`config.mk`:
```
export PLATFORM = asap7
export DESIGN_NAME = factorial_flat
export DESIGN_NICKNAME = d
export VERILOG_FILES = /design/src/rtl/factorial_if.sv /design/src/rtl/factorial.sv /design/src/flat_wrapper.sv
export SDC_FILE = /design/constraint.sdc
export NUM_CORES = 1
export LEC_CHECK = 0
export ABC_CLOCK_PERIOD_IN_PS = 1220
export BUFFER_PORTS_ARGS = -buffer_cell BUFx2_ASAP7_75t_R
export CAP_MARGIN = 20
export CORE_AREA = 1 1 15.3 15.5
export CORNER = WC
export CTS_BUF_LIST = BUFx16f_ASAP7_75t_R
export DETAILED_ROUTE_END_ITERATION = 12
export DIE_AREA = 0 0 16.3 16.5
export GPL_ROUTABILITY_DRIVEN = 0
export GPL_TIMING_DRIVEN = 1
export PLACE_DENSITY_LB_ADDON = 0.25
export SLEW_MARGIN = 25
export SYNTH_ARGS = -nofsm -noshare
export SYNTH_HDL_FRONTEND = slang
export SYNTH_SLANG_ARGS = --single-unit
```
`constraint.sdc`:
```
# times in ps, capacitances in fF
create_clock -name clk -period 1220 [get_ports clk]
set_clock_uncertainty 5 [all_clocks]
set_input_delay 244 -clock clk [delete_from_list [all_inputs] [get_ports clk]]
set_output_delay 244 -clock clk [all_outputs]
set_load 5 [all_outputs]
```
`src/rtl/factorial_if.sv`:
```
// rtl/factorial_if.sv - request/result bundle between a factorial requester and the engine
//
// Signals:
//   start     requester -> engine  request a new computation (sampled on rising clk)
//   number    requester -> engine  unsigned operand n, N bits
//   factorial engine -> requester  registered n! modulo 2^OUT_W
//   busy      engine -> requester  high while a computation is running
//   done      engine -> requester  one-cycle pulse marking a fresh result
//   overflow  engine -> requester  true n! of the last result did not fit in OUT_W bits
//
// Modports: master drives the request side, slave (the engine) drives the result side.

interface factorial_if #(
    parameter int N     = 4,
    parameter int OUT_W = 32
);
    logic             start;
    logic [N-1:0]     number;
    logic [OUT_W-1:0] factorial;
    logic             busy;
    logic             done;
    logic             overflow;

    modport master (
        output start,
        output number,
        input  factorial,
        input  busy,
        input  done,
        input  overflow
    );

    modport slave (
        input  start,
        input  number,
        output factorial,
        output busy,
        output done,
        output overflow
    );
endinterface

```
`src/rtl/factorial.sv`:
```
// rtl/factorial.sv - iterative factorial engine, one OUT_W x N multiply per clock
//
// Computes n! by repeated multiplication, counting n down to 1. The operand
// is captured when start is accepted, so later changes on number do not
// disturb a running computation. Results are registered and held until the
// next completion.
//
// Parameters:
//   N      operand width
//   OUT_W  result width (must be >= N)
//
// Ports:
//   clk   rising-edge clock for all state
//   rst   synchronous active-high reset, dominates every other input
//   bus   factorial_if slave modport:
//           start/number           request in
//           factorial/overflow     registered result out
//           busy                   high while in CALC
//           done                   one-cycle completion pulse

module factorial #(
    parameter int N     = 4,
    parameter int OUT_W = 32
) (
    input  logic        clk,
    input  logic        rst,
    factorial_if.slave  bus
);

    // Full-precision product width; the bits above OUT_W reveal overflow.
    localparam int P_W = OUT_W + N;

    localparam logic [N-1:0]     CNT_ONE = N'(1);
    localparam logic [OUT_W-1:0] ACC_ONE = OUT_W'(1);

    typedef enum logic {
        IDLE = 1'b0,
        CALC = 1'b1
    } state_e;

    state_e           state_q, state_d;
    logic [OUT_W-1:0] acc_q, acc_d;
    logic [N-1:0]     cnt_q, cnt_d;
    logic             ovf_int_q, ovf_int_d;
    logic [OUT_W-1:0] fact_q, fact_d;
    logic             ovf_q, ovf_d;
    logic             done_q, done_d;

    logic [P_W-1:0]   prod;
    logic             prod_ovf;

    // Single multiplier, widened so the truncated-away high bits are visible.
    assign prod     = P_W'(acc_q) * P_W'(cnt_q);
    assign prod_ovf = |prod[P_W-1:OUT_W];

    always_ff @(posedge clk) begin
        if (rst) begin
            state_q   <= IDLE;
            acc_q     <= ACC_ONE;
            cnt_q     <= '0;
            ovf_int_q <= 1'b0;
            fact_q    <= '0;
            ovf_q     <= 1'b0;
            done_q    <= 1'b0;
        end else begin
            state_q   <= state_d;
            acc_q     <= acc_d;
            cnt_q     <= cnt_d;
            ovf_int_q <= ovf_int_d;
            fact_q    <= fact_d;
            ovf_q     <= ovf_d;
            done_q    <= done_d;
        end
    end

    always_comb begin
        state_d   = state_q;
        acc_d     = acc_q;
        cnt_d     = cnt_q;
        ovf_int_d = ovf_int_q;
        fact_d    = fact_q;
        ovf_d     = ovf_q;
        done_d    = 1'b0;

        case (state_q)
            IDLE: begin
                if (bus.start) begin
                    cnt_d     = bus.number;
                    acc_d     = ACC_ONE;
                    ovf_int_d = 1'b0;
                    state_d   = CALC;
                end
            end

            CALC: begin
                if (cnt_q > CNT_ONE) begin
                    acc_d = prod[OUT_W-1:0];
                    cnt_d = cnt_q - CNT_ONE;
                    // Sticky: once any partial product wraps, the true n!
                    // cannot fit, even though acc keeps the modulo value.
                    if (prod_ovf) begin
                        ovf_int_d = 1'b1;
                    end
                end else begin
                    // cnt of 0 or 1 finishes with acc unchanged, so 0! = 1! = 1.
                    fact_d  = acc_q;
                    ovf_d   = ovf_int_q;
                    done_d  = 1'b1;
                    state_d = IDLE;
                end
            end

            default: begin
                state_d = IDLE;
            end
        endcase
    end

    assign bus.factorial = fact_q;
    assign bus.overflow  = ovf_q;
    assign bus.done      = done_q;
    assign bus.busy      = (state_q == CALC);

endmodule

```
`src/flat_wrapper.sv`:
```
// flat-port wrapper written by rule: the top's interface ports become plain ports
module factorial_flat 
#(
    parameter int N     = 4,
    parameter int OUT_W = 32
)
  (clk, rst, bus_start, bus_number, bus_factorial, bus_busy, bus_done, bus_overflow);
  factorial_if #(.N(N), .OUT_W(OUT_W)) bus_i ();
  input  logic clk;
  input  logic rst;
  input wire logic [$bits(bus_i.start)-1:0] bus_start;
  input wire logic [$bits(bus_i.number)-1:0] bus_number;
  output wire logic [$bits(bus_i.factorial)-1:0] bus_factorial;
  output wire logic [$bits(bus_i.busy)-1:0] bus_busy;
  output wire logic [$bits(bus_i.done)-1:0] bus_done;
  output wire logic [$bits(bus_i.overflow)-1:0] bus_overflow;
  assign bus_i.start = bus_start;
  assign bus_i.number = bus_number;
  assign bus_factorial = bus_i.factorial;
  assign bus_busy = bus_i.busy;
  assign bus_done = bus_i.done;
  assign bus_overflow = bus_i.overflow;
  factorial #(.N(N), .OUT_W(OUT_W)) u_core (.clk(clk), .rst(rst), .bus(bus_i));
endmodule
```
==> results.tsv, run 1 <==
metric	value	unit
chipWidth	16.3	µm
final_hold_viol_count	0	
p_per_area	1460	mW/mm²
synth_top_area_cell	DFFHQNx1	
clkLatencyLatePin	69	ps
syn_inst	959	
critPathSlowestCell	DFFHQNx2	
avgSynthCellArea	0.115	µm²
drive_gt1_frac	0.350	
grt_pass1_vias	6960	
vdd_drop_max	0.000743	V
drt-total-wl	2.12	mm
placed_cell_area	112	µm²
cap_violations	0	
setup_viol_count_final	0	
drtPass1Iterations	4	
cts_setup_buffers	0	
drt_iter0_drc	218	
power.leakage	1560	nW
wl_per_cell	2.01	µm
clockBufferDepth	2	
final_cell_area	116	µm²
yosys-top-cells-area	DFFHQNx1 (19%), NOR2x1 (11%), FAx1 (11%)	
dp_hpwl	1.60	mm
start_util	0.542	
fin_tns_setup	0	ps
fill_cells	1100	
core_area	204	µm²
grt_max_degree	41	
ys.flop_type	DFFHQNx1	
dieArea	269	µm²
vias_per_cell	7.13	
num-nets-final	1010	
antenna_cells	0	
synth_warnings	1	
netlist_area	111	µm²
fp-row-count	53	
min_from	u_core.ovf_int_q	
globalRouteTotalUtil	0.0988	
worstSetupPathType	reg -> reg	
synth_top_cell_area_share	0.190	
fmax	0.996	GHz
yosysSeqAreaShare	0.190	
crit_arrival	1056	ps
ctsRootBufferMaster	BUFx16f	
placed_cells	1037	
ios	42	
clk_pin_slew	16	ps
port_buffers	41	
cts_resized	0	
grt-ovfl-total	0	
synth.distinct_cells	40	
post-route-drc-count	0	
endpoint_kind	register	
slowest_delay	165	ps
syn2layout_area_growth	4.56	%
maxSlewHeadroom	0.313	
cts_hold_buf	0	
drv_slew	0	
period_share	0.823	
fin_crit	1004	ps
synth_nets	1025	
timing.hold.ws	113	ps
cp_max_fo	21	
tightestPinTransition	220	ps
cts_tree	done	
cts_inserted_buffers	9	
ys_seq_elements	72	
cts_num_sinks	72	
layout.cells.non_filler	1055	
cp-start-kind	register	
worstReg2RegStart	u_core.cnt_q[3]	
ant_nets	0	
status	finished clean	
cp_top_family	compound AO/OA/AOI/OAI gates	
path_buf_inv	2	
crit_start	u_core.cnt_q[3]	
crit_chain	BUFx2, NOR2x1, FAx1, INVx1, FAx1, XOR2x2, AND2x2, AND5x1, AOI221x1, OAI21x1, AO21x1, AO32x1, XOR2x2, AO32x1	
vias	7522	
synth_common_cells	INVx1 (146), NOR2x1 (142), BUFx2 (82)	
hp-class	reg -> reg	
cts-htree-levels	3	
synthArstFlopShare	0	
rsz0062_at_grt	false	
yosysMostFrequentCell	INVx1	
die_h	16.5	µm
grt_pass1_wl	3.42	mm
cp.required	1273	ps
final timing paths:
check                   endpoint  slack, ps  cells past startpoint
max             u_core.acc_q[30]        216                     14
min          u_core.bus.overflow        113                      2
max reg2reg     u_core.acc_q[30]        216                     14
min reg2reg  u_core.bus.overflow        113                      2
cell families after synthesis:
| group | Yosys count | share of synthesized area |
|---|---|---|
| buffers and inverters | 231 | 0.115 |
| xor gates and xnor gates | 72 | 0.105 |
| adders and majority gates | 88 | 0.143 |
| AOI/OAI and AO/OA | 203 | 0.211 |
| and+or+nand+nor | 293 | 0.236 |
| DFF | 72 | 0.190 |
registers in the layout, summed over array words and instances (netlist names):
name,flops
u_core.bus.done,1
u_core.bus.factorial,32
u_core.acc_q,32
u_core.cnt_q,4
u_core.bus.overflow,1
u_core.ovf_int_q,1
u_core.bus.busy,1
area by class of cell:
cell class / count / area, µm² / share of cell area
clock buffers: 9 / 2.89 / 0.0250
clock inverters: 7 / 0.583 / 0.00504
inverters: 146 / 6.42 / 0.0555
multi-input cells: 656 / 76.9 / 0.665
flip-flops and latches: 72 / 21.1 / 0.182
well taps: 106 / 3.09 / 0.0267
repair buffers: 59 / 4.69 / 0.0406
cell usage in the layout, fill, tap and decap left out, drive strengths merged:
master	Yosys	routed
OA22	6	6
NAND2	36	36
OR5	1	1
OA211	39	39
BUF	85	68
NAND3	2	2
AO221	7	7
OAI21	10	10
DFFHQN	72	72
AOI211	3	3
XOR2	32	32
OAI22	3	3
AO22	17	17
AO32	10	10
XNOR2	40	40
AND4	9	9
AOI21	3	3
OR3	18	18
AO211	2	2
OR2	30	30
AND2	41	41
AOI221	1	1
OR4	3	3
AND5	2	2
MAJ	29	29
OA31	3	3
FA	59	59
OA21	31	31
AO21	58	58
AOI22	10	10
AND3	8	8
INV	146	153
NOR3	1	1
NOR2	142	142
report_power, final:
| part | switching (W) | leakage, nW | internal [W] |
|---|---|---|---|
| combinational | 0.0000213 | 1300 | 0.0000135 |
| sequential | 0.00000371 | 190 | 0.0000610 |
| clock | 0.0000266 | 72.8 | 0.0000417 |
| total | 0.0000516 | 1560 | 0.000116 |
worst min-delay path, delay by kind of cell (launching register included):
family          cells  cell delay [ps]
compound gates      1               48
buf+inv             1               18
flops               1               69
per-stage QoR:
stage / util / power [W] / setup WS, ps
after floorplan: - / 0.0000981 / 222
after global placement: 0.548 / 0.000102 / 234
after detailed placement: 0.548 / 0.000102 / 226
after CTS: 0.565 / 0.000169 / 222
after global routing: 0.567 / 0.000174 / 183
final: 0.567 / 0.000169 / 216
layer usage:
metal | global-route usage | wire length (µm) | part of all wire
M6 | 0 | 0 | 0
M2 | 0.247 | 884 | 0.42
M3 | 0.195 | 1010 | 0.48
M4 | 0.0170 | 185 | 0.087
M5 | 0.0211 | 33 | 0.016
M7 | 0 | 0 | 0
No activity file was read; power rests on OpenSTA's default activity.
==> inputs of run 2 (changes only) <==
- ABC_CLOCK_PERIOD_IN_PS: 1220 -> 1000
- clock period: 1220 -> 1000 ps (I/O delays scaled with it)
==> run 2 against run 1 <==
Net effect: cell area up 0.48%; first-iteration DRC count is 18% lower; sequential power rose by 20%; critical endpoint is now u_core.ovf_int_q.
==> results.tsv, run 2 (same netlist as run 1, synthesis figures left out) <==
metric	value	unit	change
status	finished clean		
ios	42		unchanged
ctsRootBufferMaster	BUFx16f		
power.leakage	1570	nW	+1.0%
num-nets-final	1017		+0.69%
final_hold_viol_count	0		unchanged
final_util	0.570		+0.00272
timing.rr.end	u_core.ovf_int_q		
place_ws	37.7	ps	-188 ps
cts_setup_buffers	0		unchanged
drt-total-wl	2.15	mm	+1.7%
fmax	1.04	GHz	+4.4%
min_from	u_core.ovf_int_q		
drive_gt1_frac	0.350		+0.000576
multi_input_area	76.9	µm²	unchanged
grt-ovfl-total	0		unchanged
cts_resized	0		unchanged
cts_num_sinks	72		unchanged
final_cell_area	116	µm²	+0.48%
fill_cells	1102		+0.18%
holdPathEnd	u_core.bus.overflow		
period_share	0.962		+0.139
p_per_area	1740	mW/mm²	+19%
fin_tns_setup	0	ps	unchanged
fin_crit	962	ps	-41.9 ps
clk_pin_slew	14	ps	-2 ps
rsz0062_at_grt	false		
timing.hold.ws	111	ps	-1.70 ps
p_switching	0.0000597	W	+16%
cts_inserted_buffers	9		unchanged
vdd_drop_max	0.00101	V	+36%
r2r_slack	38	ps	-178 ps
maxSlewHeadroom	0.306		-0.00736
die_h	16.5	µm	unchanged
port_buffers	41		unchanged
fp-row-count	53		unchanged
vias	7623		+1.3%
seqCellArea	21.1	µm²	unchanged
dp_hpwl	1.64	mm	+2.2%
endpoint_kind	register		
antenna_cells	0		unchanged
drtPass1Iterations	4		unchanged
cp_max_fo	14		-33%
hp-class	reg -> reg		
crit_arrival	1004	ps	-52 ps
grt_pass1_vias	7053		+1.3%
cts_hold_buf	0		unchanged
syn2layout_area_growth	5.06	%	
cap_violations	0		unchanged
placed_cell_area	113	µm²	+1.0%
reg2regPathDepth	14		unchanged
drv_slew	0		unchanged
swShare	0.296		-0.00863
hold_depth	2		unchanged
pwr-share-clk	0.388		-0.016
clkLatencyLatePin	67	ps	-2 ps
setup_viol_count_final	0		unchanged
grt_max_degree	38		-7.3%
cts_tree	done		
mostFrequentLayoutCells	INVx1 (149), NOR2x1 (142), DFFHQNx1 (68)		
start_util	0.542		unchanged
worstReg2RegStart	u_core.cnt_q[1]		
chipWidth	16.3	µm	unchanged
cts-htree-levels	3		unchanged
post-route-drc-count	0		unchanged
dieArea	269	µm²	unchanged
setup_slack	38.2	ps	-178 ps
wl_per_cell	2.03	µm	+1.0%
p_comb_frac	0.226		+0.013
worstSetupPathType	reg -> reg		
ant_nets	0		unchanged
grt_pass1_wl	3.50	mm	+2.4%
cp-start-kind	register		
cp.required	1042	ps	-230 ps
p_seq_frac	0.386		+0.003
drt_iter0_drc	178		-18%
vias_per_cell	7.18		+0.67%
globalRouteTotalUtil	0.101		+0.00195
layout_commonest_cell	INVx1		
clockBufferDepth	2		unchanged
internal_power	0.000140	W	+21%
tightestPinTransition	222	ps	+2.36 ps
core_area	204	µm²	unchanged
-- run 2: cell types whose count changed in the layout (fill, tap and decap cells not counted) --
cell / change
INVx3: -3
INVx2: +2
INVx6: -1
INVx1: +4
BUFx6f: +2
INVx5: -2
BUFx2: +3
BUFx10: +1
BUFx3: +1
-- run 2: area by class of cell --
| cell class | instances | share of cell area |
|---|---|---|
| Clock buffer | 9 | 0.0248 |
| Clock inverter | 7 | 0.00289 |
| Inverter | 146 | 0.0552 |
| Multi-Input combinational cell | 656 | 0.662 |
| Sequential cell | 72 | 0.181 |
| Tap cell | 106 | 0.0266 |
| Timing Repair Buffer | 66 | 0.0473 |
-- run 2: worst max-delay path: stages (launching register included) --
cell      delay [ps]
DFFHQNx2         128
BUFx5             74
NOR2x1            31
FAx1              64
INVx1             29
FAx1             160
XNOR2x2           87
OR4x1             60
OA21x2            34
MAJx2             43
AO221x1           46
OA211x2           58
XNOR2x2           46
OA31x2            37
AO211x2           33
-- run 2: worst max path at each step --
| stage | slack, ps | cells after the start | end | start |
|---|---|---|---|---|
| after floorplan | 2 | 16 | u_core.ovf_int_q | u_core.cnt_q[2] |
| after global placement | 49 | 14 | u_core.ovf_int_q | u_core.cnt_q[1] |
| after detailed placement | 38 | 14 | u_core.ovf_int_q | u_core.cnt_q[1] |
| after CTS | 41 | 14 | u_core.ovf_int_q | u_core.cnt_q[1] |
| after global routing | 6 | 16 | u_core.acc_q[30] | u_core.cnt_q[3] |
| final | 38 | 14 | u_core.ovf_int_q | u_core.cnt_q[1] |
-- run 2: layer usage --
layer	GRT usage	up-vias	wire [µm]
M1	-	2925	-
M2	0.257	4292	913
M3	0.195	376	1020
M4	0.0188	30	179
M5	0.0203	0	38
M6	0	0	0
M7	0	-	0
-- run 2: power groups by stage --
| stage | clock [W] | sequential [W] | combinational, W |
|---|---|---|---|
| after floorplan | 0 | 0.0000776 | 0.0000418 |
| after global routing | 0.0000810 | 0.0000780 | 0.0000479 |
| after CTS | 0.0000789 | 0.0000778 | 0.0000460 |
| after detailed placement | 0 | 0.0000795 | 0.0000458 |
| final | 0.0000783 | 0.0000778 | 0.0000457 |
| after global placement | 0 | 0.0000794 | 0.0000451 |
-- run 2: through the flow --
step | total power (W) | instances
3_3_place_gp | 0.000125 | 1044
2_1_floorplan | 0.000119 | 959
3_5_place_dp | 0.000125 | 1046
6_report | 0.000202 | 1062
5_1_grt | 0.000207 | 1062
4_1_cts | 0.000203 | 1062
==> inputs of run 3 (changes only) <==
- RECOVER_POWER: not set -> 50
- TNS_END_PERCENT: not set -> 30
==> run 3 against run 2 <==
Net effect: clock-buffer cell count is the same; first-iteration DRC count is the same; largest power group unchanged; non-clock buffer count is the same; global-route usage is the same; the run now ends with slew limit unresolved; sequential share of layout area is essentially flat; final cell count is the same; via count is the same.
==> results.tsv, run 3 (same netlist as run 1, synthesis figures left out) <==
metric	value	unit	change
vias	7623		unchanged
drt-total-wl	2.15	mm	unchanged
route.m3.wl	1.02	mm	unchanged
globalRouteTotalUtil	0.101		unchanged
post-route-drc-count	0		unchanged
core_area	204	µm²	unchanged
clk_pin_slew	14	ps	about the same
path_buf_inv	2		unchanged
status	finished, violations left		
ant_nets	0		unchanged
crit_chain	BUFx5, NOR2x1, FAx1, INVx1, FAx1, XNOR2x2, OR4x1, OA21x2, MAJx2, AO221x1, OA211x2, XNOR2x2, OA31x2, AO211x2		
vias_per_cell	7.18		unchanged
grt-ovfl-total	0		unchanged
drive_gt1_frac	0.349		-0.00105
grt_max_degree	38		unchanged
violations	slew limit		
cap_violations	0		unchanged
hp-class	reg -> reg		
clkLatencyLatePin	67	ps	about the same
clockBufferDepth	2		unchanged
wl_per_cell	2.03	µm	unchanged
cts_resized	0		unchanged
grt_pass1_wl	3.50	mm	unchanged
cts-htree-levels	3		unchanged
endpoint_kind	register		
fin_tns_setup	0	ps	unchanged
cts_hold_buf	0		unchanged
grt_pass1_vias	7053		unchanged
slowest_delay	160	ps	about the same
setup_viol_count_final	0		unchanged
ios	42		unchanged
wl_m4	179	µm	unchanged
vdd_drop_max	0.00101	V	about the same
fmax	1.04	GHz	about the same
cp_max_fo	14		unchanged
ctsRootBufferMaster	BUFx16f		
cp-start-kind	register		
maxSlewHeadroom	-0.164		-0.470
p_per_area	1740	mW/mm²	about the same
die_h	16.5	µm	unchanged
cp.required	1042	ps	about the same
worstSetupPathType	reg -> reg		
wl_m2	913	µm	unchanged
crit_arrival	1004	ps	about the same
start_util	0.542		unchanged
port_buffers	41		unchanged
rsz0062_at_grt	false		
dieArea	269	µm²	unchanged
fin_crit	962	ps	-0.0142 ps
period_share	0.962		about the same
chipWidth	16.3	µm	unchanged
dp_hpwl	1.64	mm	unchanged
drtPass1Iterations	4		unchanged
power.leakage	1570	nW	about the same
syn2layout_area_growth	5.05	%	about the same
cts_setup_buffers	0		unchanged
final_hold_viol_count	0		unchanged
tightestPinTransition	373	ps	+150 ps
cts_num_sinks	72		unchanged
drt_iter0_drc	178		unchanged
timing.hold.ws	111	ps	unchanged
cp_top_family	adder cells		
layout_commonest_cell	INVx1		
drv_slew	38		+38
num-nets-final	1017		unchanged
antenna_cells	0		unchanged
critPathSlowestCell	FAx1		
fp-row-count	53		unchanged
mostFrequentLayoutCells	INVx1 (150), NOR2x1 (142), DFFHQNx1 (68)		
cts_inserted_buffers	9		unchanged
cts_tree	done		
==> run 3: cell types whose count changed in the layout (fill, tap and decap cells not counted) <==
cell | before | now
INVx2 | 4 | 3
INVx1 | 149 | 150
==> run 3: area by class of cell <==
cell class	instances	area [µm²]
inverters	146	6.40
flip-flops and latches	72	21.1
well taps	106	3.09
multi-input cells	656	76.9
clock buffers	9	2.89
repair buffers	66	5.50
fillers	1101	87.8
clock inverters	7	0.335
==> run 3: worst paths after layout <==
path                          from             endpoint  slack (ps)  depth (start not counted)
setup / recovery   u_core.cnt_q[1]     u_core.ovf_int_q          38                         14
setup reg to reg   u_core.cnt_q[1]     u_core.ovf_int_q          38                         14
hold / removal    u_core.ovf_int_q  u_core.bus.overflow         111                          2
hold reg to reg   u_core.ovf_int_q  u_core.bus.overflow         111                          2
==> run 3: through the flow <==
| stage | setup WS [ps] | utilization | total power, W | area, µm² | instances |
|---|---|---|---|---|---|
| finish | 38.2 | 0.570 | 0.000202 | 116 | 1062 |
| global route | 5.34 | 0.570 | 0.000207 | 116 | 1062 |
| CTS | 41.3 | 0.570 | 0.000203 | 116 | 1062 |
| detailed placement | 37.7 | 0.554 | 0.000125 | 113 | 1046 |
| global placement | 49.1 | 0.552 | 0.000125 | 113 | 1044 |
| floorplan | 2.45 | - | 0.000119 | 111 | 959 |
==> run 3: worst reg2reg max path, delay by kind of cell (launching register included) <==
family / cells / stage delay, ps
adder cells (fa/ha/maj): 3 / 267
AO/OA/AOI/OAI: 5 / 209
XOR/XNOR: 2 / 133
flip-flops: 1 / 128
buffers and inverters: 2 / 104
AND/OR/NAND/NOR: 2 / 98
==> run 3: routing by layer <==
layer | GRT usage | vias to the layer above | share of wire
M4 | 0.0188 | 30 | 0.083
M1 | - | 2925 | -
M5 | 0.0203 | 0 | 0.018
M6 | 0 | 0 | 0
M2 | 0.257 | 4292 | 0.42
M7 | 0 | - | 0
M3 | 0.195 | 376 | 0.47
==> run 3: report_power, final <==
| part | internal (W) | leakage (nW) | total [W] | switching (W) |
|---|---|---|---|---|
| Sequential | 0.0000745 | 190 | 0.0000778 | 0.00000306 |
| Clock | 0.0000492 | 66.8 | 0.0000783 | 0.0000290 |
| Combinational | 0.0000168 | 1320 | 0.0000457 | 0.0000276 |
| Total | 0.000141 | 1570 | 0.000202 | 0.0000597 |
